This run uses the IHP SG13G2 PDK with a modified .lib file. The gates' delay, capacitance and power values were changed, so the results differ from those of the original IHP SG13G2. The other PDK files (.lef, .gds, wire RC) are unchanged.

`config.mk`:
```
export PLATFORM = ihp-sg13g2
export DESIGN_NAME = hub75_scan_ctrl
export DESIGN_NICKNAME = d
export VERILOG_FILES = /design/src/rtl/hub75_scan_ctrl.sv
export SDC_FILE = /design/constraint.sdc
export NUM_CORES = 1
export LEC_CHECK = 0
export BUFFER_PORTS_ARGS = -buffer_cell sg13g2_buf_2
export CELL_PAD_IN_SITES_DETAIL_PLACEMENT = 1
export CELL_PAD_IN_SITES_GLOBAL_PLACEMENT = 2
export CORE_ASPECT_RATIO = 2
export CORE_MARGIN = 20
export CORE_UTILIZATION = 38
export CTS_CLUSTER_DIAMETER = 80
export CTS_CLUSTER_SIZE = 8
export DETAILED_ROUTE_END_ITERATION = 7
export LIB_FILES = /design/modified/sg13g2_stdcell_typ_1p20V_25C.lib
export PLACE_DENSITY_LB_ADDON = 0.12
export RECOVER_POWER = 25
export SYNTH_ARGS = -nofsm -noshare
export SYNTH_HDL_FRONTEND = slang
export SYNTH_SLANG_ARGS = --single-unit
```
`constraint.sdc`:
```
create_clock -name clk -period 1.7 [get_ports clk]
set_clock_uncertainty 0.05 [all_clocks]
set_input_delay 0.17 -clock clk [delete_from_list [all_inputs] [get_ports clk]]
set_output_delay 0.17 -clock clk [all_outputs]
set_load 0.02 [all_outputs]
```
`src/rtl/hub75_scan_ctrl.sv`:
```
// hub75_scan_ctrl
// ----------------
// Scan/refresh sequencer for a HUB75 LED matrix panel. For every row and
// bit-plane it shifts COLS columns out (two ticks per column), latches them,
// and then holds OE low for BASE_TICKS*2^plane ticks (binary-coded modulation).
// Only the tick_i enable from the upstream prescaler advances it.
//
// Handshake: none. tick_i is a one-clk qualifier. run_i is sampled only on a
// tick while idle or while in NEXT, so a row-plane that has started always
// finishes before the block stops.
//
// Ports
//   clk, rst_n    system clock, asynchronous active-low reset
//   tick_i        one-cycle advance enable
//   run_i         1 = keep scanning
//   rd_col_o      framebuffer column being shifted
//   rd_row_o      framebuffer row being shifted
//   rd_plane_o    bit-plane being shifted
//   hub_clk_o     panel shift clock
//   hub_lat_o     panel latch
//   hub_oe_n_o    panel output enable, active low
//   hub_addr_o    panel row address
//   busy_o        sequencer not idle
//   frame_done_o  one-clk pulse when the last row/plane of a frame retires
//   state_o       current FSM state (debug)
module hub75_scan_ctrl #(
  parameter int COLS       = 64,
  parameter int COL_BITS   = 6,
  parameter int ADDR_BITS  = 4,
  parameter int PLANES     = 4,
  parameter int PLANE_BITS = 2,
  parameter int BASE_TICKS = 1,
  parameter int DISP_BITS  = 8
) (
  input  logic                  clk,
  input  logic                  rst_n,
  input  logic                  tick_i,
  input  logic                  run_i,
  output logic [COL_BITS-1:0]   rd_col_o,
  output logic [ADDR_BITS-1:0]  rd_row_o,
  output logic [PLANE_BITS-1:0] rd_plane_o,
  output logic                  hub_clk_o,
  output logic                  hub_lat_o,
  output logic                  hub_oe_n_o,
  output logic [ADDR_BITS-1:0]  hub_addr_o,
  output logic                  busy_o,
  output logic                  frame_done_o,
  output logic [2:0]            state_o
);

  typedef enum logic [2:0] {
    IDLE    = 3'd0,
    SHIFT   = 3'd1,
    LATCH   = 3'd2,
    DISPLAY = 3'd3,
    NEXT    = 3'd4
  } state_t;

  state_t                state_q, state_d;
  logic [COL_BITS-1:0]   col_q, col_d;
  logic [ADDR_BITS-1:0]  row_q, row_d;
  logic [PLANE_BITS-1:0] plane_q, plane_d;
  logic                  phase_q, phase_d;
  logic [DISP_BITS-1:0]  disp_cnt_q, disp_cnt_d;
  logic                  hub_clk_q, hub_clk_d;
  logic                  hub_lat_q, hub_lat_d;
  logic                  hub_oe_n_q, hub_oe_n_d;
  logic [ADDR_BITS-1:0]  hub_addr_q, hub_addr_d;
  logic                  busy_q, busy_d;
  logic                  frame_done_q, frame_done_d;

  logic                  col_last;
  logic                  plane_last;
  logic                  row_last;
  logic [DISP_BITS-1:0]  disp_load;

  assign col_last   = (col_q == COL_BITS'(COLS - 1));
  assign plane_last = (plane_q == PLANE_BITS'(PLANES - 1));
  assign row_last   = &row_q;
  // Counter runs load..0 inclusive, giving BASE_TICKS<<plane OE-low ticks.
  assign disp_load  = (DISP_BITS'(BASE_TICKS) << plane_q) - DISP_BITS'(1);

  // State and datapath registers.
  always_ff @(posedge clk or negedge rst_n) begin
    if (!rst_n) begin
      state_q      <= IDLE;
      col_q        <= '0;
      row_q        <= '0;
      plane_q      <= '0;
      phase_q      <= 1'b0;
      disp_cnt_q   <= '0;
      hub_clk_q    <= 1'b0;
      hub_lat_q    <= 1'b0;
      hub_oe_n_q   <= 1'b1;
      hub_addr_q   <= '0;
      busy_q       <= 1'b0;
      frame_done_q <= 1'b0;
    end else begin
      state_q      <= state_d;
      col_q        <= col_d;
      row_q        <= row_d;
      plane_q      <= plane_d;
      phase_q      <= phase_d;
      disp_cnt_q   <= disp_cnt_d;
      hub_clk_q    <= hub_clk_d;
      hub_lat_q    <= hub_lat_d;
      hub_oe_n_q   <= hub_oe_n_d;
      hub_addr_q   <= hub_addr_d;
      busy_q       <= busy_d;
      frame_done_q <= frame_done_d;
    end
  end

  // Next-state logic.
  always_comb begin
    state_d = state_q;
    if (tick_i) begin
      case (state_q)
        IDLE:    if (run_i) state_d = SHIFT;
        SHIFT:   if (phase_q && col_last) state_d = LATCH;
        LATCH:   state_d = DISPLAY;
        DISPLAY: if (disp_cnt_q == '0) state_d = NEXT;
        NEXT:    state_d = run_i ? SHIFT : IDLE;
        default: state_d = IDLE;
      endcase
    end
  end

  // Counter and pin next values.
  always_comb begin
    col_d        = col_q;
    row_d        = row_q;
    plane_d      = plane_q;
    phase_d      = phase_q;
    disp_cnt_d   = disp_cnt_q;
    hub_clk_d    = hub_clk_q;
    hub_lat_d    = hub_lat_q;
    hub_oe_n_d   = hub_oe_n_q;
    hub_addr_d   = hub_addr_q;
    frame_done_d = 1'b0;
    if (tick_i) begin
      case (state_q)
        IDLE: begin
          if (run_i) begin
            col_d   = '0;
            phase_d = 1'b0;
          end
        end
        SHIFT: begin
          if (!phase_q) begin
            hub_clk_d = 1'b1;
            phase_d   = 1'b1;
          end else begin
            hub_clk_d = 1'b0;
            phase_d   = 1'b0;
            if (!col_last) begin
              col_d = col_q + COL_BITS'(1);
            end else begin
              // OE is still high here, so the address may move safely.
              hub_lat_d  = 1'b1;
              hub_addr_d = row_q;
            end
          end
        end
        LATCH: begin
          hub_lat_d  = 1'b0;
          hub_oe_n_d = 1'b0;
          disp_cnt_d = disp_load;
        end
        DISPLAY: begin
          if (disp_cnt_q == '0) hub_oe_n_d = 1'b1;
          else                  disp_cnt_d = disp_cnt_q - DISP_BITS'(1);
        end
        NEXT: begin
          if (!plane_last) begin
            plane_d = plane_q + PLANE_BITS'(1);
          end else begin
            plane_d = '0;
            row_d   = row_q + ADDR_BITS'(1);
            if (row_last) frame_done_d = 1'b1;
          end
          if (run_i) begin
            col_d   = '0;
            phase_d = 1'b0;
          end
        end
        default: ;
      endcase
    end
  end

  assign busy_d = (state_d != IDLE);

  assign rd_col_o     = col_q;
  assign rd_row_o     = row_q;
  assign rd_plane_o   = plane_q;
  assign hub_clk_o    = hub_clk_q;
  assign hub_lat_o    = hub_lat_q;
  assign hub_oe_n_o   = hub_oe_n_q;
  assign hub_addr_o   = hub_addr_q;
  assign busy_o       = busy_q;
  assign frame_done_o = frame_done_q;
  assign state_o      = state_q;

endmodule

```
`ihp-sg13g2_excerpts/config.mk`:
```
# Excerpt of ihp-sg13g2/config.mk
# A value set with ?= is a default, which the design's own settings replace.
export DONT_USE_CELLS += \
sg13g2_lgcp_1 \
sg13g2_sighold \
sg13g2_slgcp_1 \
sg13g2_dfrbp_2
export MIN_ROUTING_LAYER    ?= Metal2
export MAX_ROUTING_LAYER    ?= Metal5
```
`ihp-sg13g2_excerpts/tech.lef`:
```
# Excerpt of ihp-sg13g2/lef/sg13g2_tech.lef
LAYER Metal1
  TYPE ROUTING ;
  DIRECTION HORIZONTAL ;
  PITCH 0.42 ;
  WIDTH 0.16 ;
END Metal1
LAYER Metal2
  TYPE ROUTING ;
  DIRECTION VERTICAL ;
  PITCH 0.48 ;
  WIDTH 0.20 ;
END Metal2
LAYER Metal3
  TYPE ROUTING ;
  DIRECTION HORIZONTAL ;
  PITCH 0.42 ;
  WIDTH 0.20 ;
END Metal3
LAYER Metal4
  TYPE ROUTING ;
  DIRECTION VERTICAL ;
  PITCH 0.48 ;
  WIDTH 0.20 ;
END Metal4
LAYER Metal5
  TYPE ROUTING ;
  DIRECTION HORIZONTAL ;
  PITCH 0.42 ;
  WIDTH 0.20 ;
END Metal5
# Excerpt of ihp-sg13g2/lef/sg13g2_stdcell.lef
SITE CoreSite
  CLASS CORE ;
  SIZE 0.48 BY 3.78 ;
END CoreSite
```
`ihp-sg13g2_excerpts/setRC.tcl`:
```
# Excerpt of ihp-sg13g2/setRC.tcl
# Resistance in kohm and capacitance in pF, per um of wire. Final timing uses extracted values instead.
set_layer_rc -layer Metal2 -resistance 2.53519E-03 -capacitance 1.69121E-04
set_layer_rc -layer Metal3 -resistance 1.54329E-03 -capacitance 1.82832E-04
set_layer_rc -layer Metal4 -resistance 6.31424E-04 -capacitance 1.66454E-04
set_layer_rc -layer Metal5 -resistance 6.84051E-04 -capacitance 8.57431E-05
set_wire_rc -signal -resistance 2.07259E-03 -capacitance 1.73072E-04
set_wire_rc -clock -resistance 2.48603E-03 -capacitance 1.44812E-04
```
`ihp-sg13g2_excerpts/modified/cells.lib`:
```
/* modified .lib (not the original values) */
/* An excerpt, not the whole library; the values are the modified ones that the flow read. Cells:
   for some kinds of gate, the type with the most instances after synthesis (run 1). It also covers
   part of the worst setup path after layout (run 1). Delay tables are given for some arcs of that
   path, cut to the rows and columns near its slews and loads. Of an arc's conditions, only those
   that set its delay on the path are kept. Further tables are examples, with their first few index
   points only. Other cells, attributes and tables are omitted. */
/* /design/modified/sg13g2_stdcell_typ_1p20V_25C.lib (modified) */
library (sg13g2_stdcell_typ_1p20V_25C) {
  delay_model : table_lookup;
  capacitive_load_unit (1,pf);
  leakage_power_unit : "1pW";
  time_unit : "1ns";
  voltage_unit : "1V";
  nom_voltage : 1.2;
  power_lut_template (POWER_7x7ds1) {
    variable_1 : input_transition_time;
    variable_2 : total_output_net_capacitance;
  }
  lu_table_template (TIMING_DELAY_7x7ds1) {
    variable_1 : input_net_transition;
    variable_2 : total_output_net_capacitance;
  }
  power_lut_template (passive_POWER_7x1ds1) {
    variable_1 : input_transition_time;
  }
  cell (sg13g2_a21oi_1) {
    area : 9.072;
    cell_leakage_power : 76.6996;
    pin (Y) {
      direction : "output";
      function : "!((A1*A2)+B1)";
    }
    pin (A1) {
      direction : "input";
      capacitance : 0.00458116;
      rise_capacitance : 0.0045386;
      fall_capacitance : 0.00462372;
    }
    pin (A2) {
      direction : "input";
      capacitance : 0.00463522;
      rise_capacitance : 0.00470565;
      fall_capacitance : 0.0045648;
    }
    pin (B1) {
      direction : "input";
      capacitance : 0.004375;
      rise_capacitance : 0.00448218;
      fall_capacitance : 0.00426784;
    }
  }
  cell (sg13g2_a221oi_1) {
    area : 14.5152;
    pin (Y) {
      direction : "output";
      function : "!((A1*A2)+(B1*B2)+C1)";
      timing () {
        related_pin : "A2";
        timing_sense : negative_unate;
        timing_type : combinational;
        when : "(A1 * B1 * !B2 * !C1)";
        cell_rise (TIMING_DELAY_7x7ds1) {
          index_1 ("0.0966, 0.174");
          index_2 ("0.001, 0.0234");
          values ( \
            "0.247154, 0.580673", \
            "0.281287, 0.619549" \
          );
        }
      }
    }
    pin (A1) {
      direction : "input";
      capacitance : 0.00450916;
      rise_capacitance : 0.0044707;
      fall_capacitance : 0.00454761;
    }
    pin (A2) {
      direction : "input";
      capacitance : 0.00456375;
      rise_capacitance : 0.00463716;
      fall_capacitance : 0.00449037;
    }
    pin (B1) {
      direction : "input";
      capacitance : 0.00444529;
      rise_capacitance : 0.00443264;
      fall_capacitance : 0.00445793;
    }
    pin (B2) {
      direction : "input";
      capacitance : 0.0045913;
      rise_capacitance : 0.00468958;
      fall_capacitance : 0.00449303;
    }
    pin (C1) {
      direction : "input";
      capacitance : 0.00434097;
      rise_capacitance : 0.00445872;
      fall_capacitance : 0.00422321;
    }
  }
  cell (sg13g2_a22oi_1) {
    area : 10.8486;
    pin (Y) {
      direction : "output";
      function : "!((A1*A2)+(B1*B2))";
      timing () {
        related_pin : "B2";
        timing_sense : negative_unate;
        timing_type : combinational;
        when : "(A1 * !A2)";
        cell_fall (TIMING_DELAY_7x7ds1) {
          index_1 ("0.174, 0.3294");
          index_2 ("0.001, 0.0234, 0.039");
          values ( \
            "0.123137, 0.342835, 0.457076", \
            "0.155346, 0.436668, 0.57019" \
          );
        }
      }
    }
    pin (A1) {
      direction : "input";
      capacitance : 0.00471749;
      rise_capacitance : 0.00468247;
      fall_capacitance : 0.00475251;
    }
    pin (A2) {
      direction : "input";
      capacitance : 0.00470545;
      rise_capacitance : 0.00478353;
      fall_capacitance : 0.00462738;
    }
    pin (B1) {
      direction : "input";
      capacitance : 0.00461756;
      rise_capacitance : 0.00482608;
      fall_capacitance : 0.00440906;
    }
    pin (B2) {
      direction : "input";
      capacitance : 0.00458339;
      rise_capacitance : 0.00467976;
      fall_capacitance : 0.00448704;
    }
  }
  cell (sg13g2_and4_1) {
    area : 14.5152;
    cell_leakage_power : 101.779;
    pin (X) {
      direction : "output";
      function : "(A*B*C*D)";
    }
    pin (A) {
      direction : "input";
      capacitance : 0.00270154;
      rise_capacitance : 0.0026863;
      fall_capacitance : 0.00271678;
    }
    pin (B) {
      direction : "input";
      capacitance : 0.0028452;
      rise_capacitance : 0.0028845;
      fall_capacitance : 0.00280589;
    }
    pin (C) {
      direction : "input";
      capacitance : 0.00283996;
      rise_capacitance : 0.00288987;
      fall_capacitance : 0.00279005;
    }
    pin (D) {
      direction : "input";
      capacitance : 0.00284903;
      rise_capacitance : 0.0029097;
      fall_capacitance : 0.00278835;
    }
  }
  cell (sg13g2_and4_2) {
    area : 16.3296;
    pin (X) {
      direction : "output";
      function : "(A*B*C*D)";
      timing () {
        related_pin : "B";
        timing_sense : positive_unate;
        timing_type : combinational;
        cell_rise (TIMING_DELAY_7x7ds1) {
          index_1 ("0.0966, 0.174");
          index_2 ("0.001, 0.0468");
          values ( \
            "0.295104, 0.452231", \
            "0.33663, 0.495535" \
          );
        }
      }
    }
    pin (A) {
      direction : "input";
      capacitance : 0.00270598;
      rise_capacitance : 0.00269604;
      fall_capacitance : 0.00271594;
    }
    pin (B) {
      direction : "input";
      capacitance : 0.00284154;
      rise_capacitance : 0.00288616;
      fall_capacitance : 0.00279693;
    }
    pin (C) {
      direction : "input";
      capacitance : 0.00283904;
      rise_capacitance : 0.00289422;
      fall_capacitance : 0.00278387;
    }
    pin (D) {
      direction : "input";
      capacitance : 0.00284669;
      rise_capacitance : 0.0029126;
      fall_capacitance : 0.00278079;
    }
  }
  cell (sg13g2_buf_1) {
    area : 7.2576;
    cell_leakage_power : 58.468;
    pin (X) {
      direction : "output";
      function : "A";
      timing () {
        related_pin : "A";
        timing_sense : positive_unate;
        timing_type : combinational;
        cell_rise (TIMING_DELAY_7x7ds1) {
          index_1 ("0.0186, 0.0966, 0.174");
          index_2 ("0.001, 0.0234");
          values ( \
            "0.0581501, 0.134919", \
            "0.0970799, 0.174597", \
            "0.121432, 0.199811" \
          );
        }
      }
    }
    pin (A) {
      direction : "input";
      capacitance : 0.00344035;
      rise_capacitance : 0.00348495;
      fall_capacitance : 0.00339576;
    }
  }
  cell (sg13g2_dfrbpq_1) {
    area : 48.9888;
    cell_leakage_power : 336.941;
    pin (Q) {
      direction : "output";
      function : "IQ";
      timing () {
        related_pin : "CLK";
        timing_sense : non_unate;
        timing_type : rising_edge;
        cell_rise (TIMING_DELAY_7x7ds1) {
          index_1 ("0.0186, 0.0966, 0.174");
          index_2 ("0.0234, 0.039");
          values ( \
            "0.208263, 0.24898", \
            "0.24412, 0.284946", \
            "0.268135, 0.308951" \
          );
        }
      }
    }
    pin (CLK) {
      direction : "input";
      capacitance : 0.00312974;
      rise_capacitance : 0.00335537;
      fall_capacitance : 0.0028665;
      internal_power () {
        rise_power (passive_POWER_7x1ds1) {
          index_1 ("0.0186, 0.0966, 0.174");
          values ( \
            "0.0170121, 0.0164172, 0.0164578" \
          );
        }
      }
    }
    pin (D) {
      direction : "input";
      capacitance : 0.00160417;
      rise_capacitance : 0.00159277;
      fall_capacitance : 0.00161558;
    }
    pin (RESET_B) {
      direction : "input";
      capacitance : 0.00574793;
      rise_capacitance : 0.00575915;
      fall_capacitance : 0.00573857;
    }
    ff (IQ,IQN) {
      clear : "RESET_B'";
      clocked_on : "CLK";
      next_state : "D";
    }
  }
  cell (sg13g2_inv_1) {
    area : 5.4432;
    cell_leakage_power : 27.7214;
    pin (Y) {
      direction : "output";
      function : "!(A)";
      timing () {
        related_pin : "A";
        timing_sense : negative_unate;
        timing_type : combinational;
        cell_rise (TIMING_DELAY_7x7ds1) {
          index_1 ("0.0186, 0.0966, 0.174");
          index_2 ("0.001, 0.0234");
          values ( \
            "0.0331092, 0.136684", \
            "0.0641318, 0.20508", \
            "0.0796295, 0.259258" \
          );
        }
      }
    }
    pin (A) {
      direction : "input";
      capacitance : 0.00349829;
      rise_capacitance : 0.00356142;
      fall_capacitance : 0.00343517;
    }
  }
  cell (sg13g2_mux2_1) {
    area : 18.144;
    cell_leakage_power : 140.413;
    pin (X) {
      direction : "output";
      function : "(!S*A0)+(S*A1)";
      timing () {
        related_pin : "A0";
        timing_sense : positive_unate;
        timing_type : combinational;
        cell_rise (TIMING_DELAY_7x7ds1) {
          index_1 ("0.0186, 0.0966");
          index_2 ("0.001, 0.0234");
          values ( \
            "0.0863164, 0.163473", \
            "0.125117, 0.202637" \
          );
        }
      }
      internal_power () {
        related_pin : "S";
        rise_power (POWER_7x7ds1) {
          index_1 ("0.0186, 0.0966");
          index_2 ("0.001, 0.0234");
          values ( \
            "0.0167013, 0.0174016", \
            "0.0165332, 0.017198" \
          );
        }
      }
    }
    pin (A0) {
      direction : "input";
      capacitance : 0.00300299;
      rise_capacitance : 0.00304885;
      fall_capacitance : 0.00295713;
    }
    pin (A1) {
      direction : "input";
      capacitance : 0.00311538;
      rise_capacitance : 0.00316105;
      fall_capacitance : 0.00306971;
    }
    pin (S) {
      direction : "input";
      capacitance : 0.00545433;
      rise_capacitance : 0.00550432;
      fall_capacitance : 0.00540435;
    }
  }
  cell (sg13g2_nand2_1) {
    area : 7.2576;
    cell_leakage_power : 38.9979;
    pin (Y) {
      direction : "output";
      function : "!(A*B)";
    }
    pin (A) {
      direction : "input";
      capacitance : 0.00331882;
      rise_capacitance : 0.00336679;
      fall_capacitance : 0.00327085;
    }
    pin (B) {
      direction : "input";
      capacitance : 0.00342484;
      rise_capacitance : 0.00356043;
      fall_capacitance : 0.00328923;
    }
  }
  cell (sg13g2_nand4_1) {
    area : 10.8864;
    pin (Y) {
      direction : "output";
      function : "!(A*B*C*D)";
      timing () {
        related_pin : "D";
        timing_sense : negative_unate;
        timing_type : combinational;
        cell_fall (TIMING_DELAY_7x7ds1) {
          index_1 ("0.0966, 0.174");
          index_2 ("0.001, 0.0234");
          values ( \
            "0.0957387, 0.255187", \
            "0.11132, 0.275824" \
          );
        }
      }
    }
    pin (A) {
      direction : "input";
      capacitance : 0.00330168;
      rise_capacitance : 0.00333784;
      fall_capacitance : 0.00326552;
    }
    pin (B) {
      direction : "input";
      capacitance : 0.00346189;
      rise_capacitance : 0.00357303;
      fall_capacitance : 0.00335074;
    }
    pin (C) {
      direction : "input";
      capacitance : 0.00348343;
      rise_capacitance : 0.00360918;
      fall_capacitance : 0.00335768;
    }
    pin (D) {
      direction : "input";
      capacitance : 0.00344924;
      rise_capacitance : 0.00358946;
      fall_capacitance : 0.00330903;
    }
  }
  cell (sg13g2_nor2_1) {
    area : 7.2576;
    cell_leakage_power : 63.0219;
    pin (Y) {
      direction : "output";
      function : "!(A+B)";
      timing () {
        related_pin : "A";
        timing_sense : negative_unate;
        timing_type : combinational;
        cell_rise (TIMING_DELAY_7x7ds1) {
          index_1 ("0.0186, 0.0966, 0.174");
          index_2 ("0.001, 0.0234, 0.039");
          values ( \
            "0.0524349, 0.216146, 0.32837", \
            "0.0820133, 0.25505, 0.367651", \
            "0.098085, 0.288995, 0.403033" \
          );
        }
      }
    }
    pin (A) {
      direction : "input";
      capacitance : 0.00319271;
      rise_capacitance : 0.00316279;
      fall_capacitance : 0.00322264;
    }
    pin (B) {
      direction : "input";
      capacitance : 0.00306501;
      rise_capacitance : 0.00314241;
      fall_capacitance : 0.00298761;
    }
  }
  cell (sg13g2_o21ai_1) {
    area : 9.072;
    cell_leakage_power : 49.3896;
    pin (Y) {
      direction : "output";
      function : "!((A1+A2)*B1)";
      timing () {
        related_pin : "A1";
        timing_sense : negative_unate;
        timing_type : combinational;
        cell_rise (TIMING_DELAY_7x7ds1) {
          index_1 ("0.0186, 0.0966, 0.174");
          index_2 ("0.001, 0.0234, 0.039");
          values ( \
            "0.078873, 0.26388, 0.390561", \
            "0.112511, 0.302118, 0.429133", \
            "0.134383, 0.334843, 0.462323" \
          );
        }
      }
      internal_power () {
        related_pin : "B1";
        rise_power (POWER_7x7ds1) {
          index_1 ("0.0186, 0.0966");
          index_2 ("0.001, 0.0234");
          values ( \
            "0.00307253, 0.00400427", \
            "0.00279428, 0.00357606" \
          );
        }
      }
    }
    pin (A1) {
      direction : "input";
      capacitance : 0.00354013;
      rise_capacitance : 0.00363739;
      fall_capacitance : 0.00344287;
    }
    pin (A2) {
      direction : "input";
      capacitance : 0.00350763;
      rise_capacitance : 0.00370392;
      fall_capacitance : 0.00331134;
    }
    pin (B1) {
      direction : "input";
      capacitance : 0.00337011;
      rise_capacitance : 0.0034646;
      fall_capacitance : 0.00327562;
    }
  }
  cell (sg13g2_or2_1) {
    area : 9.072;
    cell_leakage_power : 79.2775;
    pin (X) {
      direction : "output";
      function : "(A+B)";
      timing () {
        related_pin : "A";
        timing_sense : positive_unate;
        timing_type : combinational;
        cell_rise (TIMING_DELAY_7x7ds1) {
          index_1 ("0.0186, 0.0966");
          index_2 ("0.001, 0.0234");
          values ( \
            "0.064258, 0.139469", \
            "0.106625, 0.182432" \
          );
        }
      }
    }
    pin (A) {
      direction : "input";
      capacitance : 0.00301187;
      rise_capacitance : 0.00300035;
      fall_capacitance : 0.00302339;
    }
    pin (B) {
      direction : "input";
      capacitance : 0.00280249;
      rise_capacitance : 0.00286573;
      fall_capacitance : 0.00273923;
    }
  }
  cell (sg13g2_xnor2_1) {
    area : 14.5152;
    cell_leakage_power : 140.232;
    pin (Y) {
      direction : "output";
      function : "!(A^B)";
      timing () {
        related_pin : "A";
        timing_sense : non_unate;
        timing_type : combinational;
        cell_rise (TIMING_DELAY_7x7ds1) {
          index_1 ("0.0186, 0.0966");
          index_2 ("0.001, 0.0234");
          values ( \
            "0.0805062, 0.275894", \
            "0.121268, 0.323503" \
          );
        }
      }
    }
    pin (A) {
      direction : "input";
      capacitance : 0.0075332;
      rise_capacitance : 0.00757767;
      fall_capacitance : 0.00748872;
    }
    pin (B) {
      direction : "input";
      capacitance : 0.00681834;
      rise_capacitance : 0.00684688;
      fall_capacitance : 0.00678979;
    }
  }
}
```
# results with the modified .lib
# Use of the excerpt's cells after synthesis (run 1)
# cell_type count area_um2
set synth_cells_by_type {}
lappend synth_cells_by_type {dfrbpq_1 33 1616.6}
lappend synth_cells_by_type {o21ai_1 22 199.6}
lappend synth_cells_by_type {nand2_1 13 94.3}
lappend synth_cells_by_type {nor2_1 10 72.6}
lappend synth_cells_by_type {inv_1 10 54.4}
lappend synth_cells_by_type {a21oi_1 7 63.5}
lappend synth_cells_by_type {mux2_1 6 108.9}
lappend synth_cells_by_type {nand4_1 5 54.4}
lappend synth_cells_by_type {a22oi_1 5 54.2}
lappend synth_cells_by_type {or2_1 4 36.3}
lappend synth_cells_by_type {buf_1 4 29.0}
lappend synth_cells_by_type {xnor2_1 3 43.5}
lappend synth_cells_by_type {a221oi_1 2 29.0}
lappend synth_cells_by_type {and4_1 2 29.0}
lappend synth_cells_by_type {and4_2 1 16.3}
lappend synth_cells_by_type {{other types (16)} 41 455.4}
lappend synth_cells_by_type {total 168 2957.3}

# Worst setup path after layout (run 1), arc by arc
# Extracted parasitics: loads include the wires, and delays are computed at the effective capacitance, not at the whole load.
dict set report layout_path_start {
  path_type {register -> register}
  launch_clock_arrival_ns 0.2955
}
# cell_type arc edge_in_out wire_delay_in_ns input_transition_ns fanout load_pF cell_delay_ns
set layout_arcs {}
lappend layout_arcs {dfrbpq_1 {CLK -> Q} {rise -> rise} 0.0000 0.0477 7 0.0338 0.2484}
lappend layout_arcs {and4_2 {B -> X} {rise -> rise} 0.0004 0.1337 5 0.0259 0.4005}
lappend layout_arcs {nand4_1 {D -> Y} {rise -> fall} 0.0005 0.1364 1 0.0120 0.1830}
lappend layout_arcs {a221oi_1 {A2 -> Y} {fall -> rise} 0.0002 0.1525 1 0.0062 0.3503}
lappend layout_arcs {a22oi_1 {B2 -> Y} {rise -> fall} 0.0001 0.2443 1 0.0025 0.1539}
dict set report layout_path_end {
  t_arrival_ns 1.6328
  t_required_ns 1.8122
  path_slack_ns 0.1794
}

# results with the modified .lib
==> flow_summary.ini, run 1 <==
[global_route]
track_usage_pct = 5.34
grt_max_degree = 9
antenna_found_initial = 0
grt_pass1_wl_mm = 9.35
grt.overflow.total = 0
grt_pass1_vias = 1370

[die]
core_area_um2 = 7490
well_tap_count = 0
die_h_um = 165
die_w_um = 102
ios = 28
initial_core_util_pct = 39.5
fp.dieArea_um2 = 16900
row_count = 32

[min_path]
min_to = hub_clk_o$_DFFE_PN0P_
hp-start = tick_i
min_path_type = input pin to flip-flop
holdPathStages = 3

[timing]
setup_tns_ps = 0
fin_crit_ps = 1520
tightest_slew_ps = 335
rsz0062_at_grt = no
relSlewSlack_pct = 86.6
fmax_mhz = 658
drv_fanout = 0
slew_violations = 0
hold_viol = 0
period_share_pct = 89.4
finalSetupViolCount = 0

[synth]
yosysSeqAreaShare_pct = 54.7
synth.net_count = 172
syn_avg_cell_area_um2 = 17.6
ys_ff_latch = 33
ys_types = 31
yosysWarnings = 1
syn_area_um2 = 2960
postSynthCellCount = 168

[finish]
areaGrowthSynthToFinish_pct = 15.6
final_cell_mix = dfrbpq_1, buf_2, o21ai_1, buf_1, nand2_1
layout_commonest_cell = dfrbpq_1
layout-drive-gt1-share_pct = 19.9
seq_area_um2 = 1620
multi_input_area_um2 = 1250
num-nets-final = 215
n_fill_cell = 528
diodes = 0

[placement]
dp_hpwl_mm = 4.64
port_buffers = 27
place_congestion = 0.476

[power_and_ir_drop]
totalPowerFinal_mw = 3.03
ir_worst_vdd_uv = 6230
powerDensity_nw_per_um2 = 888
p_leak_nw = 110

[routing]
vias = 1357
drt_first_pass_iters = 4
drt_wl_total_mm = 5.90
drt_iter0_markers = 50
drc = 0
avgViaCountPerCell = 6.28
wl_per_cell_um = 27.3
ant_nets = 0

[cts]
hold_buffers = 0
clock_path_buffers = 2
cts_resized = 0
cts_buffers = 9
clk_root_buffer_cell = buf_4
clk_latency_ps = 300
cts_sinks = 33
cts_tree = done
clk_pin_slew_ps = 50
h-tree-depth = 3
cts_setup_buffers = 0

[setup_path]
worstPathRequired_ps = 1810
rrSetupSlack_ps = 180
r2r-start = rd_col_o[0]$_DFFE_PN0P_
cp-start-kind = flip-flop
r2r-end = state_o[0]$_DFF_PN0_
critPathKind = flip-flop to flip-flop
endpoint_kind = flip-flop
rr_worst_depth = 4
cp.arrival_ps = 1630
path_max_fanout = 7

[flow_run]
max_cap_violations = 0

[outcome]
status = finished, final reports clean
## sequential cells by signal, summed over array words and instances, names as in the netlist
signal,cells
disp_cnt_q,8
rd_plane_o,2
busy_o,1
phase_q,1
hub_clk_o,1
rd_row_o,4
frame_done_o,1
state_o,3
hub_oe_n_o,1
hub_lat_o,1
rd_col_o,6
hub_addr_o,4
## cell usage after synthesis (all sizes together)
master | count | area share, %
nand3b | 4 | 1.7
mux2 | 6 | 3.7
nor2b | 4 | 1.3
nand3 | 7 | 2.1
nor4 | 3 | 1.8
nand2b | 8 | 2.5
and2 | 2 | 0.61
o21ai | 22 | 6.7
a21o | 1 | 0.43
inv | 10 | 1.8
nor2 | 11 | 2.8
nor3 | 5 | 1.8
or2 | 4 | 1.2
dfrbpq | 33 | 55
buf | 5 | 1.3
a21oi | 8 | 2.6
a22oi | 5 | 1.8
xnor2 | 3 | 1.5
and3 | 1 | 0.43
xor2 | 3 | 1.5
a221oi | 2 | 0.98
nand4 | 5 | 1.8
nand2 | 13 | 3.2
and4 | 3 | 1.5
## final cells by class
cell class	count	area share, %
sequential	33	47.3
inverter	10	1.59
clock buffer	16	5.31
timing repair buffer	37	9.29
multi-input combinational	120	36.5
## report_power, final
part	switching (mW)	total, mW	internal [mW]
Clock	0.225	0.682	0.457
Combinational	0.170	0.383	0.213
Sequential	0.105	1.97	1.86
Total	0.501	3.03	2.53
## through the flow
step	hold WS [ps]	setup WS, ps	util [%]	cell area (µm²)	instances
CTS	51.1	175	45.7	3420	216
finish	101	179	45.6	3420	216
floorplan	211	311	-	2960	168
detailed placement	241	187	43.3	3240	200
global placement	238	186	43.3	3240	200
global route	108	53.2	45.6	3420	216
## critical path: stages, from the launching register on
cell,delay (ps)
dfrbpq_1,250
and4_2,400
nand4_1,180
a221oi_1,350
a22oi_1,150
## cell families after synthesis
logic type	count (synthesis)	synth area share [%]
AOI/OAI and AO/OA	38	12.6
xor gates and xnor gates	6	2.94
buffers and inverters	15	3.13
DFF	33	54.7
muxes	6	3.68
and+or+nand+nor	70	22.9
## layer usage
metal | wire, µm | GRT usage (%)
Metal2 | 3730 | 16.5
Metal3 | 2140 | 6.45
Metal4 | 32 | 0
Metal5 | 0 | 0
## worst max-delay path by stage
stage          cells past startpoint               startpoint                   endpoint  slack, ps
2_1_floorplan                      4  rd_col_o[0]$_DFFE_PN0P_       state_o[0]$_DFF_PN0_        310
3_3_place_gp                       4  rd_col_o[0]$_DFFE_PN0P_       state_o[0]$_DFF_PN0_        190
3_5_place_dp                       4  rd_col_o[0]$_DFFE_PN0P_       state_o[0]$_DFF_PN0_        190
4_1_cts                            4  rd_col_o[0]$_DFFE_PN0P_       state_o[0]$_DFF_PN0_        180
5_1_grt                            5     state_o[0]$_DFF_PN0_  disp_cnt_q[0]$_DFFE_PN0P_         50
6_report                           4  rd_col_o[0]$_DFFE_PN0P_       state_o[0]$_DFF_PN0_        180
Note: power is estimated with default switching activity, not from simulation.
==> inputs of run 2 (changes only) <==
==> constraint.sdc (replaced) <==
create_clock -name clk -period 1.7 [get_ports clk]
set_clock_uncertainty 0.05 [all_clocks]
set_input_delay 0.085 -clock clk [delete_from_list [all_inputs] [get_ports clk]]
set_output_delay 0.085 -clock clk [all_outputs]
set_load 0.02 [all_outputs]
# results with the modified .lib
==> run 2 against run 1 <==
- final cell count grew 0.46%
- count of clock-buffer cells in the layout is the same
- global-route usage grew 0.26 points
- maximum frequency grew 1.6%
- worst setup slack gained 24 ps
- critical path depth is the same
- critical endpoint unchanged
- largest cell class unchanged
- largest power group unchanged
==> flow_summary.ini, run 2 (synthesized netlist as in run 1, its figures left out) <==
[outcome]
status = finished, final reports clean

[cts]
clock_path_buffers = 2
cts_setup_buffers = 0
clk_root_buffer_cell = buf_4
clk_latency_ps = 300
cts_sinks = 33
cts_buffers = 9
cts_tree = done
h-tree-depth = 3
clk_pin_slew_ps = 50

[placement]
dp_hpwl_mm = 4.72
place_congestion = 0.475
port_buffers = 27

[global_route]
antenna_found_initial = 0
grt_pass1_vias = 1409
grt_pass1_wl_mm = 9.79
grt_max_degree = 9
grt.overflow.total = 0
track_usage_pct = 5.60

[routing]
wl_metal3_mm = 2.19
wl_per_cell_um = 28.3
ant_nets = 0
vias = 1368
avgViaCountPerCell = 6.30
drt_first_pass_iters = 4
drt_iter0_markers = 66
drc = 0
wl_metal2_mm = 3.76
wl_metal4_um = 176
drt_wl_total_mm = 6.13

[die]
die_w_um = 102
core_area_um2 = 7490
initial_core_util_pct = 39.5
well_tap_count = 0
row_count = 32
ios = 28
die_h_um = 165
fp.dieArea_um2 = 16900

[timing]
finalSetupViolCount = 0
drv_fanout = 0
relSlewSlack_pct = 86.8
slew_violations = 0
hold_viol = 0
rsz0062_at_grt = no
fin_crit_ps = 1500
tightest_slew_ps = 330
fmax_mhz = 668
setup_tns_ps = 0
period_share_pct = 88.0

[setup_path]
rr_worst_depth = 4
path_max_fanout = 7
r2r-end = state_o[0]$_DFF_PN0_
critPathKind = flip-flop to flip-flop
endpoint_kind = flip-flop
r2r-start = rd_col_o[0]$_DFFE_PN0P_
rrSetupSlack_ps = 200
worstPathRequired_ps = 1810
cp-start-kind = flip-flop
cp.arrival_ps = 1610

[min_path]
min_to = hub_clk_o$_DFFE_PN0P_
hp-start = tick_i
min_path_type = input pin to flip-flop
holdPathStages = 3

[finish]
layout_commonest_cell = dfrbpq_1
top_register = disp_cnt_q
num-nets-final = 216
largest_reg_flops = 8
layout-drive-gt1-share_pct = 13.8
diodes = 0
final_cell_mix = dfrbpq_1, buf_1, o21ai_1, buf_2, nand2_1
areaGrowthSynthToFinish_pct = 15.3

[power_and_ir_drop]
powerDensity_nw_per_um2 = 889
p_leak_nw = 110
totalPowerFinal_mw = 3.03
ir_worst_vdd_uv = 8550

[flow_run]
max_cap_violations = 0
run 2: cell types whose count changed in the layout (fill, tap and decap cells not counted):
cell and delta:
buf_1 +13, buf_2 -13, dlygate4sd3_1 +1
run 2: worst max-delay path, cell delays in order, from the launching register on:
cell	delay, ps
dfrbpq_1	250
and4_2	390
nand4_1	170
a221oi_1	340
a22oi_1	150
run 2: worst max-delay path by stage:
stage	start	to	slack (ps)
after floorplan	rd_col_o[0]$_DFFE_PN0P_	state_o[0]$_DFF_PN0_	310
after global placement	rd_col_o[0]$_DFFE_PN0P_	state_o[0]$_DFF_PN0_	220
after detailed placement	rd_col_o[0]$_DFFE_PN0P_	state_o[0]$_DFF_PN0_	210
after CTS	rd_col_o[0]$_DFFE_PN0P_	state_o[0]$_DFF_PN0_	180
after global routing	state_o[0]$_DFF_PN0_	disp_cnt_q[0]$_DFFE_PN0P_	70
final	rd_col_o[0]$_DFFE_PN0P_	state_o[0]$_DFF_PN0_	200
run 2: metrics by stage:
step / worst slack, ps / utilization, % / cells / hold slack (ps) / area [µm²]
6_report: 203 / 45.5 / 217 / 22.4 / 3410
3_5_place_dp: 206 / 43.2 / 200 / 249 / 3240
3_3_place_gp: 215 / 43.2 / 200 / 236 / 3240
4_1_cts: 182 / 45.9 / 217 / 4.08 / 3440
2_1_floorplan: 311 / - / 168 / 126 / 2960
5_1_grt: 70.9 / 45.5 / 217 / 9.38 / 3410
run 2: area by class of cell:
type,instances,area [µm²]
timing repair buffer,38,310
sequential,33,1620
inverter,10,54.4
fill,539,4080
multi-input combinational,120,1250
clock buffer,16,181
run 2: where the power goes:
| part | switching (mW) | internal [mW] |
|---|---|---|
| logic | 0.171 | 0.207 |
| clock network | 0.226 | 0.457 |
| registers | 0.108 | 1.86 |
run 2: layer usage:
layer	up-vias	share of wire [%]	track usage, %
Metal5	-	0	0
Metal4	0	2.9	0
Metal3	16	36	6.62
Metal2	641	61	17.5
Metal1	711	-	-
run 2: timing repair:
| item | 4_1_cts | 5_1_grt |
|---|---|---|
| resized for setup | 0 | 0 |
| endpoints found under the setup margin | 0 | 0 |
| hold buffers | 1 | 0 |
| endpoints found under the hold margin | 3 | 0 |
